===== config.mk =====
export PLATFORM = ihp-sg13g2
export DESIGN_NAME = retire_monitor
export DESIGN_NICKNAME = d
export VERILOG_FILES = /design/src/rtl/retire_monitor.sv
export SDC_FILE = /design/constraint.sdc
export NUM_CORES = 1
export LEC_CHECK = 0
export ABC_AREA = 1
export BUFFER_PORTS_ARGS = -buffer_cell sg13g2_buf_1
export CAP_MARGIN = 20
export CORE_AREA = 24 24 223 167
export DETAILED_ROUTE_END_ITERATION = 10
export DIE_AREA = 0 0 247 191
export GPL_ROUTABILITY_DRIVEN = 0
export PLACE_DENSITY = 0.7
export SYNTH_ARGS = -nofsm -noshare
export SYNTH_HDL_FRONTEND = slang
export SYNTH_SLANG_ARGS = --single-unit

===== constraint.sdc =====
create_clock -name clk -period 2.84 [get_ports clk]
set_input_delay 0.568 -clock clk [delete_from_list [all_inputs] [get_ports clk]]
set_output_delay 0.568 -clock clk [all_outputs]
set_load 0.02 [all_outputs]

===== src/rtl/retire_monitor.sv =====
// retire_monitor: counts core retires/cycles, captures last store, pages HEX displays via debounced key
// Define RETIRE_MON_BLANK_EN to blank leading zero digits on the counter pages.
module retire_monitor #(
  parameter int aW   = 6,
  parameter int Wwid = 6,
  parameter int CW   = 24,
  parameter int DBW  = 16
) (
  input  logic            clk,
  input  logic            rst,
  input  logic            retire,
  input  logic            halt,
  input  logic            writeEn,
  input  logic [aW-1:0]   memAddr,
  input  logic [Wwid-1:0] writeData,
  input  logic            key_n,
  output logic [1:0]      page,
  output logic            halted,
  output logic [6:0]      HEX0,
  output logic [6:0]      HEX1,
  output logic [6:0]      HEX2,
  output logic [6:0]      HEX3,
  output logic [6:0]      HEX4,
  output logic [6:0]      HEX5
);
  typedef enum logic [1:0] {P0 = 2'd0, P1 = 2'd1, P2 = 2'd2} page_t;
  page_t state, state_nx;
  logic retire_q, halt_q, we_q;
  logic [aW-1:0] addr_q, last_addr;
  logic [Wwid-1:0] data_q, last_data;
  logic [CW-1:0] retire_cnt, cycle_cnt;
  logic [7:0] st_cnt;
  logic [1:0] ks_sync;
  logic ks, stable, press;
  logic [DBW-1:0] dbc;
  logic [23:0] disp;
  logic [6:0] seg_nx [6];
  function automatic logic [6:0] seg(input logic [3:0] v);
    case (v)
      4'h0: seg = 7'h40;
      4'h1: seg = 7'h79;
      4'h2: seg = 7'h24;
      4'h3: seg = 7'h30;
      4'h4: seg = 7'h19;
      4'h5: seg = 7'h12;
      4'h6: seg = 7'h02;
      4'h7: seg = 7'h78;
      4'h8: seg = 7'h00;
      4'h9: seg = 7'h10;
      4'hA: seg = 7'h08;
      4'hB: seg = 7'h03;
      4'hC: seg = 7'h46;
      4'hD: seg = 7'h21;
      4'hE: seg = 7'h06;
      default: seg = 7'h0E;
    endcase
  endfunction
  assign ks = ks_sync[1];
  // event fires on the clock the debouncer accepts a 1->0 transition
  assign press = stable && !ks && (&dbc);
  always_ff @(posedge clk) begin
    if (rst) begin
      retire_q   <= 1'b0;
      halt_q     <= 1'b0;
      we_q       <= 1'b0;
      addr_q     <= '0;
      data_q     <= '0;
      retire_cnt <= '0;
      cycle_cnt  <= '0;
      halted     <= 1'b0;
      last_addr  <= '0;
      last_data  <= '0;
      st_cnt     <= '0;
      ks_sync    <= 2'b11;
      stable     <= 1'b1;
      dbc        <= '0;
    end else begin
      retire_q   <= retire;
      halt_q     <= halt;
      we_q       <= writeEn;
      addr_q     <= memAddr;
      data_q     <= writeData;
      retire_cnt <= retire_cnt + CW'(retire_q);
      cycle_cnt  <= halted ? cycle_cnt : cycle_cnt + 1'b1;
      halted     <= halted | halt_q;
      if (we_q) begin
        last_addr <= addr_q;
        last_data <= data_q;
        st_cnt    <= st_cnt + 1'b1;
      end
      ks_sync <= {ks_sync[0], key_n};
      if (ks == stable) dbc <= '0;
      else if (&dbc) begin
        stable <= ks;
        dbc    <= '0;
      end else dbc <= dbc + 1'b1;
    end
  end
  always_ff @(posedge clk) state <= rst ? P0 : state_nx;
  always_comb state_nx = !press ? state : state == P0 ? P1 : state == P1 ? P2 : P0;
  always_comb page = state;
  always_comb begin
    disp = state == P0 ? 24'(retire_cnt) : state == P1 ? 24'(cycle_cnt) :
           {8'(last_addr), st_cnt, 8'(last_data)};
    for (int i = 0; i < 6; i++) seg_nx[i] = seg(disp[4*i +: 4]);
`ifdef RETIRE_MON_BLANK_EN
    begin
      logic lead;
      lead = state != P2;
      for (int i = 5; i > 0; i--) begin
        if (lead && disp[4*i +: 4] == 4'h0) seg_nx[i] = 7'h7F;
        else lead = 1'b0;
      end
    end
`endif
  end
  always_ff @(posedge clk) begin
    if (rst) {HEX5, HEX4, HEX3, HEX2, HEX1, HEX0} <= {6{7'h40}};
    else {HEX5, HEX4, HEX3, HEX2, HEX1, HEX0} <=
      {seg_nx[5], seg_nx[4], seg_nx[3], seg_nx[2], seg_nx[1], seg_nx[0]};
  end
endmodule


Yosys cells after proc, flatten, opt, wreduce, memory -nomap -nowiden
Memory sizes are Yosys's and may differ from the RTL's. A register that Yosys moved wholly into a read port is not among the register bits.
Cells that the tools add are included.

operators by class
  reduce and logical (&&, ||, !) cells = 7
  add/sub/neg operators = 4
  order comparisons = 0
  bitwise logic cells = 2
  eq/ne operators = 2
  div/mod/pow operators = 0
  shift-type cells = 0
  multipliers = 0
  muxes and demuxes = 4

operator list
  cell                   count
  $mux 24                2
  $add 24x1->24          1
  $add 24x1->24 const B  1
  $reduce_and 17->1      1
  $add 16x1->16 const B  1
  $reduce_and 16->1      1
  $add 8x1->8 const B    1
  $mux 2                 2
  $reduce_or 3->1        1
  $eq 2x1->1 const B     1
  $logic_and 1x1->1      2
  $logic_not 2->1        1
  $eq 1x1->1             1
  $logic_not 1->1        1
  $not 1->1              1
  $or 1x1->1             1

word-level totals
  register bits = 105
  memory bits (writable) = 0
  bits of input ports = 18
  bits in read-only memories = 672
  memories = 6
  bits in latches = 0
  output and inout port bits = 45

memory list
  memory            depth  bits a word  rd ports  clocked after Yosys merged registers in  wr ports  line  RTL
  (name not given)  16     7            1         1                                        0         39    case (v)
  (name not given)  16     7            1         1                                        0         39
  (name not given)  16     7            1         1                                        0         39
  (name not given)  16     7            1         1                                        0         39
  (name not given)  16     7            1         1                                        0         39
  (name not given)  16     7            1         1                                        0         39

Logic depth before layout (Yosys ltp)
Gate-level depths: netlist of the first run.

  depth in word-level cells = 3
  depth in mapped cells = 20
  gate-level depth less buffers = 19

Least setup slack after synthesis of the first run
Ideal clock, no wire load.

  kind = register -> register
  start = register dbc[0]
  end = register dbc[13]
  arrival = 1.531 ns
  clock period less this slack = 1.653 ns
  required time = 2.718 ns
  path slack = 1.187 ns
  path buffers = 1
  stages on the path, launching flop included = 21
  path through = dfrbpq_1 > nand2_1 > inv_2 > nand2_1 > nor2b_2 > nand2_2 > nor2b_2 > nand2_2 > nor2b_2 > nand2_1 > nor2b_2 > nand2_1 > nor2b_2 > nand2_1 > nor2b_2 > nand2_2 > nor2_2 > nor2_2 > nand2_2 > buf_4 > nor3_1

on the way
  longest elaborated chain between the ends = 2
  elaborated cells on any way between the ends = 3
  classes of those cells = add/sub (1); reduce/logical (2)

ends and longest elaborated chain
  item                                                                   line  RTL
  start: declaration                                                     35    logic [DBW-1:0] dbc;
  start signal: assignment                                               96    end else dbc <= dbc + 1'b1;
  parallel branches: the longest is 2 deep, another holds $add 16x1->16  --

Several ways; the timed one is not identified.
A chain may end at the register's enable or synchronous reset.

Worst setup path after layout of the first run
  start = register dbc[0]
  end = register dbc[4]

Same word-level chain as after synthesis.

==> results.json, run 1 <==
{
  "status": "complete, but fails checks",
  "violations": "fanout limit",
  "synth_top_area_share_pct": 56.1,
  "numCtsBuffers": 49,
  "p_clk_share_pct": 45.2,
  "netlist_top_cells_area": "dfrbpq_1 56%, nor2_1 7.5%, nand2_1 5.8%",
  "first_pass_iters": 5,
  "yosys.area.top_type": "dfrbpq_1",
  "rsz0062_at_grt": "no",
  "ys_seq_area_share_pct": 56.1,
  "crit_buf_inv": 3,
  "antenna_found_initial": 0,
  "remaining_drc_errors": 0,
  "die_area_um2": 47200,
  "switchingPower_uw": 808,
  "nWellTaps": 0,
  "multi_input_area_um2": 4640,
  "worstSetupPathType": "flop to flop",
  "start_util_pct": 46.1,
  "final_cell_count_no_fill": 1105,
  "io_pins": 63,
  "drt-vias-per-instance": 5.22,
  "power_mw": 5.34,
  "slew_viol_final": 0,
  "htreeDepth": 5,
  "maxCapViolations": 0,
  "insertion_delay_ns": 0.36,
  "drive_above_1_share_pct": 7.24,
  "drt-total-wl_um": 21600,
  "path_cells": "nand2_1, inv_2, nand2_1, nor2b_2, nand2_2, nor2b_2, nand2_2, nor2b_2, nand2_1, nor2b_2, nand2_1, nor2b_2, nand2_1, nor2b_2, nand2_2, nor2_2, nor2_2, nand2_2, buf_1, buf_1, nor3_1",
  "holdCritPathClass": "flop to flop",
  "finalCritPeriodShare_pct": 73.6,
  "ys_ff_latch": 147,
  "finalCriticalPeriod_ns": 2.09,
  "diodes": 0,
  "crit_path_start_kind": "flop",
  "critPathCaptureType": "flop",
  "power_frac_comb_pct": 1.7,
  "fp.dieH_um": 191,
  "grtUsageTotal_pct": 6.31,
  "setup-tns-final_ns": 0,
  "regArea_um2": 7200,
  "cts_root_buf": "buf_8",
  "placed_cell_area_um2": 14300,
  "worst_pin_slew_ns": 0.537,
  "post-dp-hpwl_um": 16400,
  "cts-resized-gates": 0,
  "p_seq_share_pct": 53.1,
  "grt_max_degree": 17,
  "final_cell_mix": "147 x dfrbpq_1, 147 x tiehi, 136 x inv_1, 132 x nor2_1, 103 x nand2_1",
  "port_buffers": 62,
  "clockBufferDepth": 3,
  "design_area_um2": 15900,
  "dp_cells": 1043,
  "fmax_mhz": 478,
  "via_count": 5771,
  "switching_share_pct": 15.1,
  "crit_path_max_incr_delay_ns": 0.20,
  "yosys.cell_types.count": 26,
  "avgSynthCellArea_um2": 15.3,
  "holdBufCountCts": 0,
  "p_leak_nw": 818,
  "std_cell_rows": 37,
  "cp_max_fo": 8,
  "core_um2": 27800,
  "cp_common_cell": "nor2b_2",
  "slew-limit-headroom_pct": 78.6,
  "drv_fanout": 1,
  "p_int_mw": 4.53,
  "fillers": 1539,
  "antenna_left": 0,
  "crit_path_top_delay_cell": "dfrbpq_1",
  "crit_family": "simple AND/OR/NAND/NOR gates",
  "hold_violations": 0,
  "cts.clk_slew.worst_paths_ns": 0.02,
  "cts_sinks": 147,
  "tritoncts": "done",
  "syn_inst": 838,
  "required_ns": 3.08,
  "synthToLayoutAreaGrowth_pct": 23.8,
  "pwr_density_cell_nw_per_um2": 336,
  "setup_viol": 0,
  "drtIter0Drc": 316,
  "grt_overflow": 0,
  "dieWidth_um": 247,
  "nNetsFinal": 1112,
  "peakVddDrop_v": 0.00878,
  "ys_warn_count": 1,
  "wl_per_cell_um": 19.6,
  "cts_setup_buffers": 0,
  "synth_area_um2": 12800,
  "grt_pass1_wl_um": 35500,
  "clock_skew_ns": 0.00576,
  "cp.arrival_ns": 2.33,
  "grt_pass1_vias": 5959
}
==> worst paths after layout <==
path                                  from         end  slack [ns]  depth (start not counted)
worst max-delay path                dbc[0]      dbc[4]        0.75                         21
worst min-delay path            ks_sync[0]  ks_sync[1]        0.27                          1
worst max register to register      dbc[0]      dbc[4]        0.75                         21
worst min register to register  ks_sync[0]  ks_sync[1]        0.27                          1
==> registers in the layout, indices dropped and copies added (netlist names) <==
register and flops:
cycle_cnt 24, retire_cnt 24, dbc 16, st_cnt 8, HEX0 7, HEX1 7
HEX2 7, HEX3 7, HEX4 7, HEX5 7, addr_q 6, data_q 6
last_addr 6, last_data 6, ks_sync 2, page 2, halt_q 1, halted 1
retire_q 1, stable 1, we_q 1
==> final cells by class <==
cell class	instances	share of cell area, %
flip-flops and latches	147	45.3
inverters	125	4.31
clock buffers	49	9.47
tie cells	147	6.72
repair buffers	98	4.48
multi-input cells	526	29.2
clock inverters	13	0.446
==> cells by family (layout without fill, tap and decap cells) <==
group | count (synthesis) | count (layout) | share of synthesized area, %
AOI/OAI and AO/OA | 112 | 112 | 8.78
xor gates and xnor gates | 4 | 4 | 0.453
buffers and inverters | 164 | 285 | 7.60
DFF | 147 | 147 | 56.1
other | 1 | 147 | 0.0566
and+or+nand+nor | 410 | 410 | 27.0
==> cell usage after synthesis <==
master,instances
inv_1,123
nor2b_1,21
a221oi_1,18
nor2b_2,9
nand2_2,7
inv_2,2
nand3_1,20
buf_1,38
nand2b_1,3
nor4_1,4
nor2_1,132
xor2_1,1
dfrbpq_1,147
nor2_2,6
nand4_1,8
o21ai_1,40
or2_1,1
and3_1,10
xnor2_1,3
a21oi_1,47
nor3_2,7
nand2_1,103
a22oi_1,7
nor3_1,79
buf_4,1
tiehi,1
==> metal layers <==
layer   track usage, %  vias up  wire length, µm
Metal1               -     3189                -
Metal2            14.6     2476            10600
Metal3            11.0      104            10500
Metal4               0        2              527
Metal5               0        -               17
==> per-stage QoR <==
stage	util [%]	worst slack (ns)	hold WS [ns]
finish	57.1	0.749	0.270
CTS	57.1	0.738	0.274
global route	57.1	0.447	0.281
floorplan	-	1.19	0.245
detailed placement	51.5	0.742	0.264
global placement	51.5	0.864	0.256
==> power groups by stage <==
stage | combinational [mW] | clock [mW] | sequential, mW
5_1_grt | 0.105 | 2.55 | 2.84
6_report | 0.0898 | 2.41 | 2.84
4_1_cts | 0.0877 | 2.44 | 2.84
3_3_place_gp | 0.0864 | 0 | 2.86
3_5_place_dp | 0.0871 | 0 | 2.86
2_1_floorplan | 0.0627 | 0 | 2.86
(Power assumes the default switching activity.)
==> run 2, diff against run 1 <==
clock period = 1.95 ns   (was 2.84 ns; I/O delays follow)
==> run 2 against run 1 <==
Effect of this change:
- the run still ends with fanout limit unresolved
- final area up 1.6%
- worst hold slack worse by 0.10 ns
- setup slack worse by 0.61 ns
- critical path type unchanged
- largest power group unchanged
==> results.json, run 2 (same netlist as run 1, synthesis figures left out) <==
{
  "final_common_cell": "tiehi",
  "insertion_delay_ns": 0.37,
  "cts_sinks": 147,
  "cp.arrival_ns": 2.05,
  "switching_share_pct": 14.9,
  "synthToLayoutAreaGrowth_pct": 25.9,
  "drt-vias-per-instance": 5.15,
  "worstSetupPathType": "flop to flop",
  "clockBufferDepth": 3,
  "p_clk_share_pct": 45.0,
  "required_ns": 2.19,
  "htreeDepth": 5,
  "dieWidth_um": 247,
  "grt_pass1_wl_um": 35700,
  "holdBufCountCts": 0,
  "die_area_um2": 47200,
  "clock_skew_ns": 0.00496,
  "slew_viol_final": 0,
  "grt_pass1_vias": 6097,
  "holdCritPathClass": "input port to flop",
  "via_count": 5831,
  "maxCapViolations": 0,
  "finalCritPeriodShare_pct": 92.7,
  "std_cell_rows": 37,
  "p_seq_share_pct": 53.2,
  "switchingPower_mw": 1.16,
  "critPathCaptureType": "flop",
  "antenna_found_initial": 0,
  "peakVddDrop_v": 0.0106,
  "violations": "fanout limit",
  "nWellTaps": 0,
  "drt-total-wl_um": 22300,
  "crit_path_start_kind": "flop",
  "pwr_density_cell_nw_per_um2": 481,
  "core_um2": 27800,
  "grtUsageTotal_pct": 6.37,
  "rsz0062_at_grt": "yes",
  "worst_pin_slew_ns": 0.511,
  "fmax_mhz": 553,
  "finalCriticalPeriod_ns": 1.81,
  "cts.clk_slew.worst_paths_ns": 0.02,
  "first_pass_iters": 4,
  "drive_above_1_share_pct": 8.66,
  "cts_root_buf": "buf_8",
  "grt_max_degree": 17,
  "status": "complete, but fails checks",
  "cp_max_fo": 6,
  "numCtsBuffers": 49,
  "holdWs_ns": 0.167,
  "start_util_pct": 46.1,
  "top_regs": "cycle_cnt (24), retire_cnt (24), dbc (16)",
  "tritoncts": "done",
  "io_pins": 63,
  "wl_per_cell_um": 19.7,
  "final_cell_mix": "147 x tiehi, 144 x dfrbpq_1, 135 x inv_1, 131 x nor2_1, 121 x buf_1",
  "power_frac_comb_pct": 1.7,
  "post-dp-hpwl_um": 16700,
  "grt_overflow": 0,
  "p_leak_nw": 808,
  "antenna_left": 0,
  "fp.dieH_um": 191,
  "utilization_pct": 58.1,
  "port_buffers": 62,
  "nNetsFinal": 1139,
  "drtIter0Drc": 287,
  "setup_viol": 0,
  "drv_fanout": 1,
  "p_int_mw": 6.60,
  "slew-limit-headroom_pct": 79.6,
  "diodes": 0,
  "hold_violations": 0,
  "remaining_drc_errors": 0
}
## run 2: worst paths after layout
path	startpoint	to	slack [ns]	depth (start not counted)
setup / recovery	retire_cnt[0]	retire_cnt[23]	0.14	11
hold / removal	writeData[0]	data_q[0]	0.17	2
setup reg to reg	retire_cnt[0]	retire_cnt[23]	0.14	11
hold reg to reg	ks_sync[0]	ks_sync[1]	0.26	1
## run 2: power groups by stage
stage,combinational (mW),clock [mW],sequential [mW]
3_3_place_gp,0.126,0,4.16
6_report,0.135,3.50,4.13
5_1_grt,0.159,3.69,4.13
3_5_place_dp,0.128,0,4.16
2_1_floorplan,0.0914,0,4.16
4_1_cts,0.129,3.54,4.13
## run 2: layout make-up
type                       count  area, µm²
multi-input combinational    526       4680
fill                        1501      11700
inverter                     125        686
clock inverter                13       70.8
clock buffer                  49       1500
timing repair buffer         125        929
sequential                   147       7210
tie                          147       1070
## run 2: routing by layer
metal	global-route usage, %	vias up	wire length [µm]
Metal5	0	-	0
Metal4	0.0370	0	406
Metal3	11.6	73	11000
Metal2	14.1	2511	11000
Metal1	-	3247	-
## run 2: critical path, stage by stage, from the launching register on
cell	delay, ns
dfrbpq_2	0.19
nand2_2	0.06
nor3_2	0.11
nand4_1	0.19
nor3_2	0.16
nand4_1	0.19
nor3_2	0.15
nand3_1	0.11
buf_2	0.12
nor3_2	0.20
nand3_1	0.11
a21oi_1	0.09
## run 2: timing repair
item                                   CTS  global route
setup endpoints to repair                0            30
gates resized for setup                  0            19
endpoints found under the hold margin    0             0
setup buffers                            0            18
## run 2: metrics by stage
step | std cells | total power, mW | TNS (ns) | instance area, µm² | setup WS [ns]
finish | 1132 | 7.76 | 0 | 16100 | 0.143
detailed placement | 1052 | 4.29 | 0 | 14400 | 0.0422
global route | 1132 | 7.98 | -0.0586 | 16100 | -0.0296
floorplan | 984 | 4.25 | 0 | 13900 | 0.297
global placement | 1052 | 4.29 | 0 | 14400 | 0.126
CTS | 1114 | 7.80 | 0 | 15900 | 0.0366
==> run 3, diff against run 2 <==
CTS_CLUSTER_DIAMETER = 80   (was unset)
PLACE_DENSITY = 0.73   (was 0.7)
clock period = 1.52 ns   (was 1.95 ns; I/O delays follow)
==> run 3 against run 2 <==
Effect of this change:
- sequential share of layout area fell by 3.7 points
- combinational power rose by 52%
- flip-flop and latch count did not move
- routed wire length rose by 12%
- critical path type unchanged
- the run ends with fanout limit, setup timing unresolved
- largest power group unchanged
==> results.json, run 3 (same netlist as run 1, synthesis figures left out) <==
{
  "regArea_um2": 7210,
  "via_count": 6467,
  "setup.worst_path.start": "cycle_cnt[1]",
  "power_mw": 10.0,
  "first_pass_iters": 4,
  "std_cell_rows": 37,
  "holdCritPathClass": "input port to flop",
  "top_regs": "cycle_cnt (24), retire_cnt (24), dbc (16)",
  "fmax_mhz": 623,
  "insertion_delay_ns": 0.37,
  "setup_viol": 36,
  "cts_root_buf": "buf_8",
  "p_leak_nw": 733,
  "grt_pass1_wl_um": 39500,
  "timing.rr.end": "cycle_cnt[21]",
  "status": "complete, but fails checks",
  "regToRegStartpoint": "cycle_cnt[1]",
  "crit_path_start_kind": "flop",
  "utilization_pct": 63.4,
  "io_pins": 63,
  "rsz0062_at_grt": "yes",
  "drt-total-wl_um": 25100,
  "r2r_setup_slack_ns": -0.08,
  "worstSetupPathType": "flop to flop",
  "placed_cell_area_um2": 15000,
  "port_buffers": 62,
  "die_area_um2": 47200,
  "nWellTaps": 0,
  "fin_ws_ns": -0.0842,
  "hold_violations": 0,
  "clockBufferDepth": 3,
  "start_util_pct": 46.1,
  "slew-limit-headroom_pct": 86.6,
  "finalCriticalPeriod_ns": 1.60,
  "htreeDepth": 5,
  "tritoncts": "done",
  "remaining_drc_errors": 0,
  "grt_overflow": 0,
  "finalCritPeriodShare_pct": 106,
  "crit_end": "cycle_cnt[21]",
  "numCtsBuffers": 49,
  "core_um2": 27800,
  "drt-vias-per-instance": 5.04,
  "wl_per_cell_um": 19.6,
  "grt_max_degree": 17,
  "worst_pin_slew_ns": 0.335,
  "holdBufCountCts": 0,
  "drive_above_1_share_pct": 13.5,
  "r2r_cells": 18,
  "diodes": 0,
  "nNetsFinal": 1289,
  "final_cell_mix": "250 x buf_1, 147 x tiehi, 140 x dfrbpq_1, 127 x inv_1, 125 x nor2_1",
  "post-dp-hpwl_um": 17400,
  "pwr_density_cell_nw_per_um2": 567,
  "grt_pass1_vias": 6676,
  "fp.dieH_um": 191,
  "dieWidth_um": 247,
  "required_ns": 1.77,
  "multi_input_area_um2": 4920,
  "synthToLayoutAreaGrowth_pct": 37.4,
  "design_area_um2": 17600,
  "drv_fanout": 1,
  "slew_viol_final": 0,
  "cp_max_fo": 3,
  "drtIter0Drc": 295,
  "maxCapViolations": 0,
  "antenna_left": 0,
  "cp.arrival_ns": 1.85,
  "grtUsageTotal_pct": 7.08,
  "clock_skew_ns": 0.00385,
  "final_common_cell": "buf_1",
  "violations": "fanout limit, setup timing",
  "cts_sinks": 147,
  "antenna_found_initial": 0,
  "peakVddDrop_v": 0.0223,
  "critPathCaptureType": "flop",
  "fillers": 1419,
  "cts.clk_slew.worst_paths_ns": 0.02
}
[run 3: cell types whose count changed in the layout (fill, tap and decap cells not counted), moves of 7 or more]
| cell | before | now |
|---|---|---|
| buf_1 | 121 | 250 |
| nor3_1 | 79 | 56 |
| nor3_2 | 7 | 30 |
| buf_2 | 3 | 17 |
| inv_1 | 135 | 127 |
| nand2_1 | 97 | 89 |
| nand2_2 | 13 | 21 |
| inv_2 | 3 | 10 |
[run 3: layout make-up]
type / count / area share (%)
multi-input combinational: 526 / 27.9
sequential: 147 / 40.9
timing repair buffer: 275 / 12.2
tie: 147 / 6.05
clock inverter: 13 / 0.401
clock buffer: 49 / 8.53
inverter: 125 / 3.99
[run 3: repair_timing]
action,CTS,global route
pin swaps,8,16
endpoints found under the setup margin,24,62
setup buffers,84,27
resized for setup,8,55
[run 3: where the power goes]
part           internal [mW]  switching [mW]
clock                   3.14            1.35
sequential              5.28          0.0183
combinational         0.0639           0.141
[run 3: how the worst min path moves through the flow]
stage	startpoint	to	slack [ns]	cells after the start
after floorplan	dbc[0]	dbc[0]	0.25	1
after global placement	addr_q[4]	last_addr[4]	0.26	2
after detailed placement	data_q[3]	last_data[3]	0.27	2
after CTS	writeData[4]	data_q[4]	0.06	2
after global routing	writeData[4]	data_q[4]	0.05	2
final	writeData[4]	data_q[4]	0.08	2
[run 3: metal layers]
metal,vias to the layer above,routed length [µm],GRT usage [%]
Metal1,3566,-,-
Metal2,2782,12800,16.1
Metal3,119,11700,12.5
Metal4,0,617,0.157
Metal5,-,0,0
[run 3: metrics by stage]
stage,setup TNS (ns),cells,setup WS [ns],hold slack (ns)
floorplan,-0.979,984,-0.119,0.246
global placement,-0.0737,1120,-0.0356,0.265
detailed placement,-0.315,1120,-0.0694,0.266
CTS,-0.0593,1266,-0.0353,0.0593
global route,-7.51,1282,-0.251,0.0478
finish,-1.76,1282,-0.0842,0.0794
[run 3: critical path, cell delays in order (launching register included)]
cell and delay [ns]:
dfrbpq_1 0.18, inv_2 0.03, nor3_2 0.11, nand2_2 0.09, nor2b_2 0.07, nand2_2 0.08
nor2b_2 0.08, nand2_2 0.09, nor2b_2 0.08, nand2_2 0.06, nor2b_2 0.07, nand2_2 0.06
nor2b_2 0.08, nand2_2 0.08, nor2b_2 0.09, nand2_2 0.07, buf_2 0.09, inv_2 0.03
nor3_2 0.03
